### config.mk
export PLATFORM = ihp-sg13g2
export DESIGN_NAME = reflet_bus_arbiter
export DESIGN_NICKNAME = d
export VERILOG_FILES = /design/src/rtl/reflet_bus_pkg.sv /design/src/rtl/reflet_bus_mux2.sv /design/src/rtl/reflet_bus_arbiter.sv
export SDC_FILE = /design/constraint.sdc
export NUM_CORES = 1
export LEC_CHECK = 0
export BUFFER_PORTS_ARGS = -buffer_cell sg13g2_buf_4
export CAP_MARGIN = 30
export CORE_AREA = 17 17 80 83
export CTS_CLUSTER_DIAMETER = 100
export DETAILED_ROUTE_END_ITERATION = 10
export DIE_AREA = 0 0 97 100
export PLACE_DENSITY = 0.76
export SYNTH_ARGS = -nofsm -noshare
export SYNTH_HDL_FRONTEND = slang
export SYNTH_SLANG_ARGS = --single-unit
### constraint.sdc
create_clock -name clk -period 1.5 [get_ports clk]
set_input_delay 0.15 -clock clk [delete_from_list [all_inputs] [get_ports clk]]
set_output_delay 0.15 -clock clk [all_outputs]
set_load 0.01 [all_outputs]
### src/rtl/reflet_bus_pkg.sv
// Shared types and constants for the reflet bus arbiter.
// Holds the arbiter state encoding and the master index values.
package reflet_bus_pkg;

  typedef enum logic [1:0] {
    ARB_IDLE = 2'd0,
    ARB_OWN0 = 2'd1,
    ARB_OWN1 = 2'd2
  } arb_state_t;

  localparam logic MASTER0 = 1'b0;
  localparam logic MASTER1 = 1'b1;

endpackage

### src/rtl/reflet_bus_mux2.sv
// 2:1 bus selector for addr, write_en and data_out.
// Drives all zeros when no master is selected.
module reflet_bus_mux2
  import reflet_bus_pkg::*;
#(
  parameter int wordsize = 8
) (
  input  logic                en,
  input  logic                sel,
  input  logic [wordsize-1:0] a_addr,
  input  logic                a_write_en,
  input  logic [wordsize-1:0] a_data,
  input  logic [wordsize-1:0] b_addr,
  input  logic                b_write_en,
  input  logic [wordsize-1:0] b_data,
  output logic [wordsize-1:0] y_addr,
  output logic                y_write_en,
  output logic [wordsize-1:0] y_data
);

  always_comb begin
    y_addr     = '0;
    y_write_en = 1'b0;
    y_data     = '0;
    if (en) begin
      if (sel == MASTER1) begin
        y_addr     = b_addr;
        y_write_en = b_write_en;
        y_data     = b_data;
      end else begin
        y_addr     = a_addr;
        y_write_en = a_write_en;
        y_data     = a_data;
      end
    end
  end

endmodule

### src/rtl/reflet_bus_arbiter.sv
// Round-robin two-master arbiter with a bounded grant quantum.
// Define REFLET_BUS_ARBITER_LOCK_EN to add m0_lock/m1_lock ports.
module reflet_bus_arbiter
  import reflet_bus_pkg::*;
#(
  parameter int wordsize = 8,
  parameter int quantum  = 4
) (
  input  logic                clk,
  input  logic                reset,
  input  logic                m0_req,
  input  logic [wordsize-1:0] m0_addr,
  input  logic                m0_write_en,
  input  logic [wordsize-1:0] m0_data_out,
  output logic                m0_grant,
  output logic [wordsize-1:0] m0_data_in,
  input  logic                m1_req,
  input  logic [wordsize-1:0] m1_addr,
  input  logic                m1_write_en,
  input  logic [wordsize-1:0] m1_data_out,
  output logic                m1_grant,
  output logic [wordsize-1:0] m1_data_in,
`ifdef REFLET_BUS_ARBITER_LOCK_EN
  input  logic                m0_lock,
  input  logic                m1_lock,
`endif
  output logic [wordsize-1:0] bus_addr,
  output logic                bus_write_en,
  output logic [wordsize-1:0] bus_data_out,
  input  logic [wordsize-1:0] bus_data_in
);

  localparam int CW_RAW = $clog2(quantum + 1);
  localparam int CW = (CW_RAW < 1) ? 1 : CW_RAW;
  localparam int CNT_MAX_I = (quantum > 0) ? quantum - 1 : 0;
  localparam logic [CW-1:0] CNT_MAX = CW'(CNT_MAX_I);

  arb_state_t    state, state_n;
  logic          last_owner, last_n;
  logic [CW-1:0] cnt, cnt_n;
  logic          own_lock;
  logic          cnt_top;
  logic          preempt_ok;

`ifdef REFLET_BUS_ARBITER_LOCK_EN
  assign own_lock = (state == ARB_OWN0 && m0_lock) ||
                    (state == ARB_OWN1 && m1_lock);
`else
  assign own_lock = 1'b0;
`endif

  assign cnt_top    = (cnt == CNT_MAX);
  assign preempt_ok = (quantum != 0) && cnt_top && !own_lock;

  always_comb begin
    state_n = state;
    last_n  = last_owner;
    cnt_n   = cnt;
    unique case (state)
      ARB_IDLE: begin
        if (m0_req && m1_req)
          state_n = (last_owner == MASTER0) ? ARB_OWN1 : ARB_OWN0;
        else if (m0_req)
          state_n = ARB_OWN0;
        else if (m1_req)
          state_n = ARB_OWN1;
      end
      ARB_OWN0: begin
        if (!m0_req)
          state_n = m1_req ? ARB_OWN1 : ARB_IDLE;
        else if (m1_req && preempt_ok)
          state_n = ARB_OWN1;
      end
      ARB_OWN1: begin
        if (!m1_req)
          state_n = m0_req ? ARB_OWN0 : ARB_IDLE;
        else if (m0_req && preempt_ok)
          state_n = ARB_OWN0;
      end
      default: state_n = ARB_IDLE;
    endcase
    // Counter saturates so a late rival request hands over at once.
    if (state_n != state) begin
      cnt_n = '0;
      if (state_n == ARB_OWN0)
        last_n = MASTER0;
      else if (state_n == ARB_OWN1)
        last_n = MASTER1;
    end else if (state != ARB_IDLE && !own_lock && !cnt_top) begin
      cnt_n = cnt + CW'(1);
    end
  end

  always_ff @(posedge clk or posedge reset) begin
    if (reset) begin
      state      <= ARB_IDLE;
      last_owner <= MASTER1;
      cnt        <= '0;
    end else begin
      state      <= state_n;
      last_owner <= last_n;
      cnt        <= cnt_n;
    end
  end

  assign m0_grant   = (state == ARB_OWN0);
  assign m1_grant   = (state == ARB_OWN1);
  assign m0_data_in = m0_grant ? bus_data_in : '0;
  assign m1_data_in = m1_grant ? bus_data_in : '0;

  reflet_bus_mux2 #(
    .wordsize(wordsize)
  ) u_mux (
    .en        (state != ARB_IDLE),
    .sel       (state == ARB_OWN1),
    .a_addr    (m0_addr),
    .a_write_en(m0_write_en),
    .a_data    (m0_data_out),
    .b_addr    (m1_addr),
    .b_write_en(m1_write_en),
    .b_data    (m1_data_out),
    .y_addr    (bus_addr),
    .y_write_en(bus_write_en),
    .y_data    (bus_data_out)
  );

endmodule

==> key figures, run 1 <==
Yosys
  – Yosys top cell area share: 22.29%
  – Area contributors post-synth: dfrbpq_1 22%, and2_1 13%, a22oi_1 12%
  – Synthesized cell area: 1319 µm²
  – Most frequent cells after synthesis: 19 x and2_1, 16 x inv_1, 14 x a22oi_1
  – Register bit total from synthesis: 6
  – Distinct cells, synth: 25
  – Most common cell in the synthesized netlist: and2_1
  – Yosys warns: 1
  – Synth Net Count: 163
  – Cells after synthesis: ~120
  – Primary FF master, synth: dfrbpq_1
  – Syn avg cell area: 11.27 µm²
  – Area leader, netlist: dfrbpq_1
  – Sequential share of the synthesized area: 22.29%

Cells and area
  – Core Util, Final: between 60% and 70%
  – # nets final: 249
  – Layout cell share with drive strength beyond 1: between 40% and 50%
  – Area growth, synth to finish: 87.07%
  – Multi-input logic area: 825.6 µm²
  – ANT cells: 0
  – Fill cells: 199
  – Reg area: 293.9 µm²

Worst setup path
  – Worst-path maximum fanout: 8
  – Worst setup EP type: primary output
  – R2R cell count: 6
  – Reg2reg start: state[1]
  – Worst path top cell family by delay: buffers and inverters
  – Setup CP Type: flip-flop to primary output
  – Reg-to-reg endpoint: cnt[1]
  – CP required: 1.35 ns
  – Critical Path Slowest Stage Cell: dfrbpq_1
  – CP Launch Type: flip-flop
  – Worst path arrival time: 1.17 ns
  – CP Buf/Inv Count: 5
  – Most used cell, CP: buf_1
  – Crit path largest cell delay: roughly 0.24 ns
  – Crit-path cells: buf_1 > buf_1 > buf_1 > a22oi_1 > inv_1 > buf_4
  – R2r setup slk: 0.42 ns

Routing
  – Vias: 1,022
  – Residual DRC: 0
  – Router iterations before antenna repair: 4
  – Total Wirelength: approximately 5000 µm
  – Post-route ant nets: 0
  – Initial DRC Count: 88
  – Via density: 5.085
  – Drt wl/cell: approximately 25 µm

Clock network
  – Hold_buf cts: 0
  – Post-CTS setup buffer count: 0
  – Clock sinks: 6
  – Clock transition at path regs: 0.04 ns
  – CTS buffer count: 3
  – H-tree Lvls: 1
  – Root Buffer: buf_2
  – CTS tree: done
  – Worst-Skew Late Latency: 0.14 ns
  – Clk buf depth: 2
  – Cts repair resizes: 0

Timing
  – Slew Limit Fails: 0
  – Slew headroom: between 90% and 100%
  – Worst Tran Pin Value: around 0.24 ns
  – Count of endpoints failing setup in the final report: 0
  – Max frequency: roughly 0.76 GHz
  – Setup TNS: 0 ns
  – Post-layout min period: 1.318 ns
  – Final hold vios: 0
  – Max-fanout violation count: 0
  – Worst Skew: 0.005814 ns
  – Unrepaired setup endpoints after global routing: no
  – Hold WS: 0.1820 ns
  – Period Utilization, post-route: 87.84%

Hold path
  – Hold Crit Class: primary input to flip-flop
  – Hold Crit Depth: 2
  – Worst hold endpoint: state[1]
  – Hold_sp: m0_req

Place
  – DP HPWL: about 4500 µm
  – I/O Buffers: 80
  – GP Congestion: between 0.6 and 0.7

Floorplan
  – Core Area: 3774 µm²
  – Initial Util: about a third
  – Num tapcells: 0
  – Die width: 97 µm
  – Die Area: 9700 µm²
  – Ports: 81
  – Die boundary height: 100 µm
  – Num rows: 16

Global route
  – Vias in the first global route: approximately 1,100
  – First-pass GRT wire length: about 7700 µm
  – Total gr overflow: 0
  – Largest net degree at the start of global routing: 9
  – Number of antenna violations at the first check in global routing: 0
  – GRT Util Overall: 7.566%

Pwr
  – Worst vdd ir: 2232 µV
  – Pleak: 106.0 nW
  – Tot Pwr: 718.4 µW
  – Power per Cell Area: between 200 and 300 nW/µm²

Outcome
  – Status: complete, no violations

Run
  – Max-Cap Viols: 0
-- through the flow --
| step | cells | setup WS (ns) | area, µm² |
|---|---|---|---|
| finish | 201 | 0.1825 | 2468 |
| global placement | 198 | 0.4136 | 2440 |
| floorplan | 117 | 0.7107 | 1319 |
| CTS | 201 | 0.1710 | 2468 |
| detailed placement | 198 | 0.3458 | 2440 |
| global route | 201 | 0.06258 | 2468 |
-- metal layers --
metal	wire (µm)	share of wire (%)	track usage, %
Metal2	2548	51	18.49
Metal3	2383	48	12.61
Metal4	55	1.1	0
Metal5	0	0	0
-- flip-flops by register name, indices dropped and copies added, names as in the netlist --
signal,count
last_owner,1
state,2
cnt,3
-- kinds of logic after synthesis --
| logic type | synth area share (%) |
|---|---|
| flops | 22.29 |
| simple gates | 35.64 |
| buf+inv | 15.14 |
| compound gates | 26.93 |
-- layout make-up --
cell class / instances / area share, %
Timing Repair Buffer: 90 / 50.00
Multi-Input combinational cell: 86 / 33.46
Sequential cell: 6 / 11.91
Inverter: 16 / 3.529
Clock buffer: 3 / 1.103
-- worst register-to-register path: stages (launching register included) --
cell and delay (ns):
dfrbpq_1 0.21, buf_1 0.16, buf_1 0.18, nand3b_1 0.16
a21oi_1 0.10, nor3_1 0.06, nor3_1 0.09
-- how the worst max path moves through the flow --
stage             start         endpoint  slack [ns]  cells after the start
5_1_grt        state[0]  bus_data_out[3]        0.06                      6
2_1_floorplan    cnt[0]         state[1]        0.71                      3
3_3_place_gp   state[0]     bus_write_en        0.41                      6
3_5_place_dp   state[0]      bus_addr[7]        0.35                      6
4_1_cts        state[0]      bus_addr[7]        0.17                      6
6_report       state[0]      bus_addr[7]        0.18                      6
-- cells in the final DEF, fill, tap and decap left out, types with 2 or more instances in the layout --
cell      instances
buf_4            80
and2_1           19
inv_1            16
a22oi_1          14
nand2_1          12
o21ai_1          10
buf_1            10
nor2_1            6
dfrbpq_1          6
a21oi_1           5
nand3b_1          3
a21o_1            3
buf_2             3
nor2b_1           2
nor3_1            2
a221oi_1          2
-- report_power, final --
group / internal [mW] / total (mW) / switching (mW)
clock: 0.0392 / 0.0736 / 0.0343
combinational: 0.216 / 0.383 / 0.168
sequential: 0.243 / 0.261 / 0.0181
Note: power is estimated with default switching activity, not from simulation.
==> run 2: changes to the inputs <==
--- a/config.mk
+++ b/config.mk
@@ -11,7 +11,7 @@
 export CTS_CLUSTER_DIAMETER = 100
 export DETAILED_ROUTE_END_ITERATION = 10
 export DIE_AREA = 0 0 97 100
-export PLACE_DENSITY = 0.76
+export PLACE_DENSITY = 0.82
 export SYNTH_ARGS = -nofsm -noshare
 export SYNTH_HDL_FRONTEND = slang
 export SYNTH_SLANG_ARGS = --single-unit
==> key figures, run 2 (synthesis results as in run 1) <==
Outcome
  – Status: complete, no violations

Pwr
  – Switching power: around 220 µW
  – Worst vdd ir: 2240 µV
  – Share of total power in the clock network: between 10% and 20%
  – Power per Cell Area: 290.8 nW/µm²
  – Pleak: 104.8 nW
  – Cell-internal power: 498.2 µW
  – Combinational group share of total power: a little over half
  – Sw Share: 30.56%
  – Seq pwr share: 36.4%

Floorplan
  – Num tapcells: 0
  – Ports: 81
  – Core Area: 3774 µm²
  – Die Area: 9700 µm²
  – Initial Util: 34.95%
  – Die boundary height: 100 µm
  – Die width: 97 µm
  – Num rows: 16

Worst setup path
  – CP Launch Type: flip-flop
  – CP required: 1.35 ns
  – Worst path arrival time: around 1.2 ns
  – Worst setup EP type: primary output
  – Worst-path maximum fanout: 8
  – Setup CP Type: flip-flop to primary output

Cells and area
  – Layout cell share with drive strength beyond 1: 42.29%
  – Regs by FF count: cnt (3), state (2), last_owner (1)
  – Layout Cells excl Fill: 201
  – Reg area: 293.9 µm²
  – Multi-input logic area: 825.6 µm²
  – Most common cell after layout, fill and taps aside: buf_4
  – Commonest cells after routing, fill and taps aside: 80 x buf_4, 19 x and2_1, 16 x inv_1
  – Finished Cell Area: 2468 µm²
  – # nets final: 249
  – Largest Register: cnt
  – Fill cells: 205
  – ANT cells: 0
  – Area growth, synth to finish: 87.07%
  – Max reg flops: 3

Clock network
  – CTS buffer count: 3
  – H-tree Lvls: 1
  – Clock sinks: 6
  – Clock transition at path regs: 0.04 ns
  – CTS tree: done
  – Worst-Skew Late Latency: between 0.1 and 0.15 ns
  – Hold_buf cts: 0
  – Root Buffer: buf_2
  – Post-CTS setup buffer count: 0
  – Cts repair resizes: 0
  – Clk buf depth: 2

Place
  – Placed Area: 2440 µm²
  – DP HPWL: 4386 µm
  – I/O Buffers: 80
  – GP Congestion: 0.6133
  – Placed cell count: between 150 and 200

Hold path
  – Hold Crit Class: primary input to flip-flop

Timing
  – Worst Skew: 0.001392 ns
  – Hold WS: 0.2008 ns
  – Worst Tran Pin Value: ~0.3 ns
  – Period Utilization, post-route: 88.43%
  – Setup TNS: 0 ns
  – Unrepaired setup endpoints after global routing: no
  – Post-layout min period: 1.326 ns
  – Max frequency: 0.7539 GHz
  – Slew Limit Fails: 0
  – Max-fanout violation count: 0
  – Count of endpoints failing setup in the final report: 0
  – Slew headroom: 88.00%
  – Final hold vios: 0

Routing
  – Residual DRC: 0
  – Vias: 1,076
  – Top Metal Used: Metal4
  – Drt wl/cell: 24.30 µm
  – Router iterations before antenna repair: 4
  – Total Wirelength: 4884 µm
  – Metal3 wire len: about 2200 µm
  – Via density: approximately 5.4
  – Post-route ant nets: 0
  – WL Metal4: 103 µm
  – Metal2 WL: 2614 µm
  – Initial DRC Count: 76

Global route
  – First-pass GRT wire length: 7675 µm
  – Largest net degree at the start of global routing: 9
  – GRT Util Overall: 7.589%
  – Number of antenna violations at the first check in global routing: 0
  – Total gr overflow: 0
  – Vias in the first global route: roughly 1,100

Run
  – Max-Cap Viols: 0
[run 2: area by class of cell]
type                       count  area share [%]
multi-input combinational     86           33.46
sequential                     6           11.91
timing repair buffer          90           50.00
inverter                      16           3.529
clock buffer                   3           1.103
[run 2: routing by layer]
layer   GRT usage, %  vias up
Metal4             0        0
Metal5             0        -
Metal2         20.14      486
Metal1             -      565
Metal3         11.51       25
[run 2: through the flow]
stage          util [%]  power, mW  setup slack (ns)
6_report          65.38     0.7176            0.1736
5_1_grt           65.38     0.7658           0.05819
4_1_cts           65.38     0.7216            0.1813
3_5_place_dp      64.66     0.6482            0.3479
3_3_place_gp      64.66     0.6385            0.4104
2_1_floorplan         -     0.4384            0.7107
[run 2: path summary, 6_finish.rpt]
path	startpoint	to	slack [ns]	cells past startpoint
max	state[0]	bus_addr[6]	0.17	6
min	m1_req	last_owner	0.20	2
max reg2reg	state[0]	last_owner	0.36	6
min reg2reg	cnt[2]	cnt[2]	0.32	2
max in group asynchronous	reset	state[0]	1.16	2
min in group asynchronous	reset	cnt[0]	0.32	2
[run 2: worst max-delay path, cell delays in order (launching register included)]
cell,delay (ns)
dfrbpq_1,0.23
buf_1,0.17
buf_1,0.17
buf_1,0.19
a22oi_1,0.12
inv_1,0.05
buf_4,0.09
[run 2: power by group through the flow]
stage | sequential (mW) | combinational [mW] | clock, mW
4_1_cts | 0.261 | 0.386 | 0.0745
5_1_grt | 0.264 | 0.418 | 0.0837
2_1_floorplan | 0.258 | 0.180 | 0
6_report | 0.261 | 0.383 | 0.0736
3_5_place_dp | 0.263 | 0.385 | 0
3_3_place_gp | 0.262 | 0.377 | 0
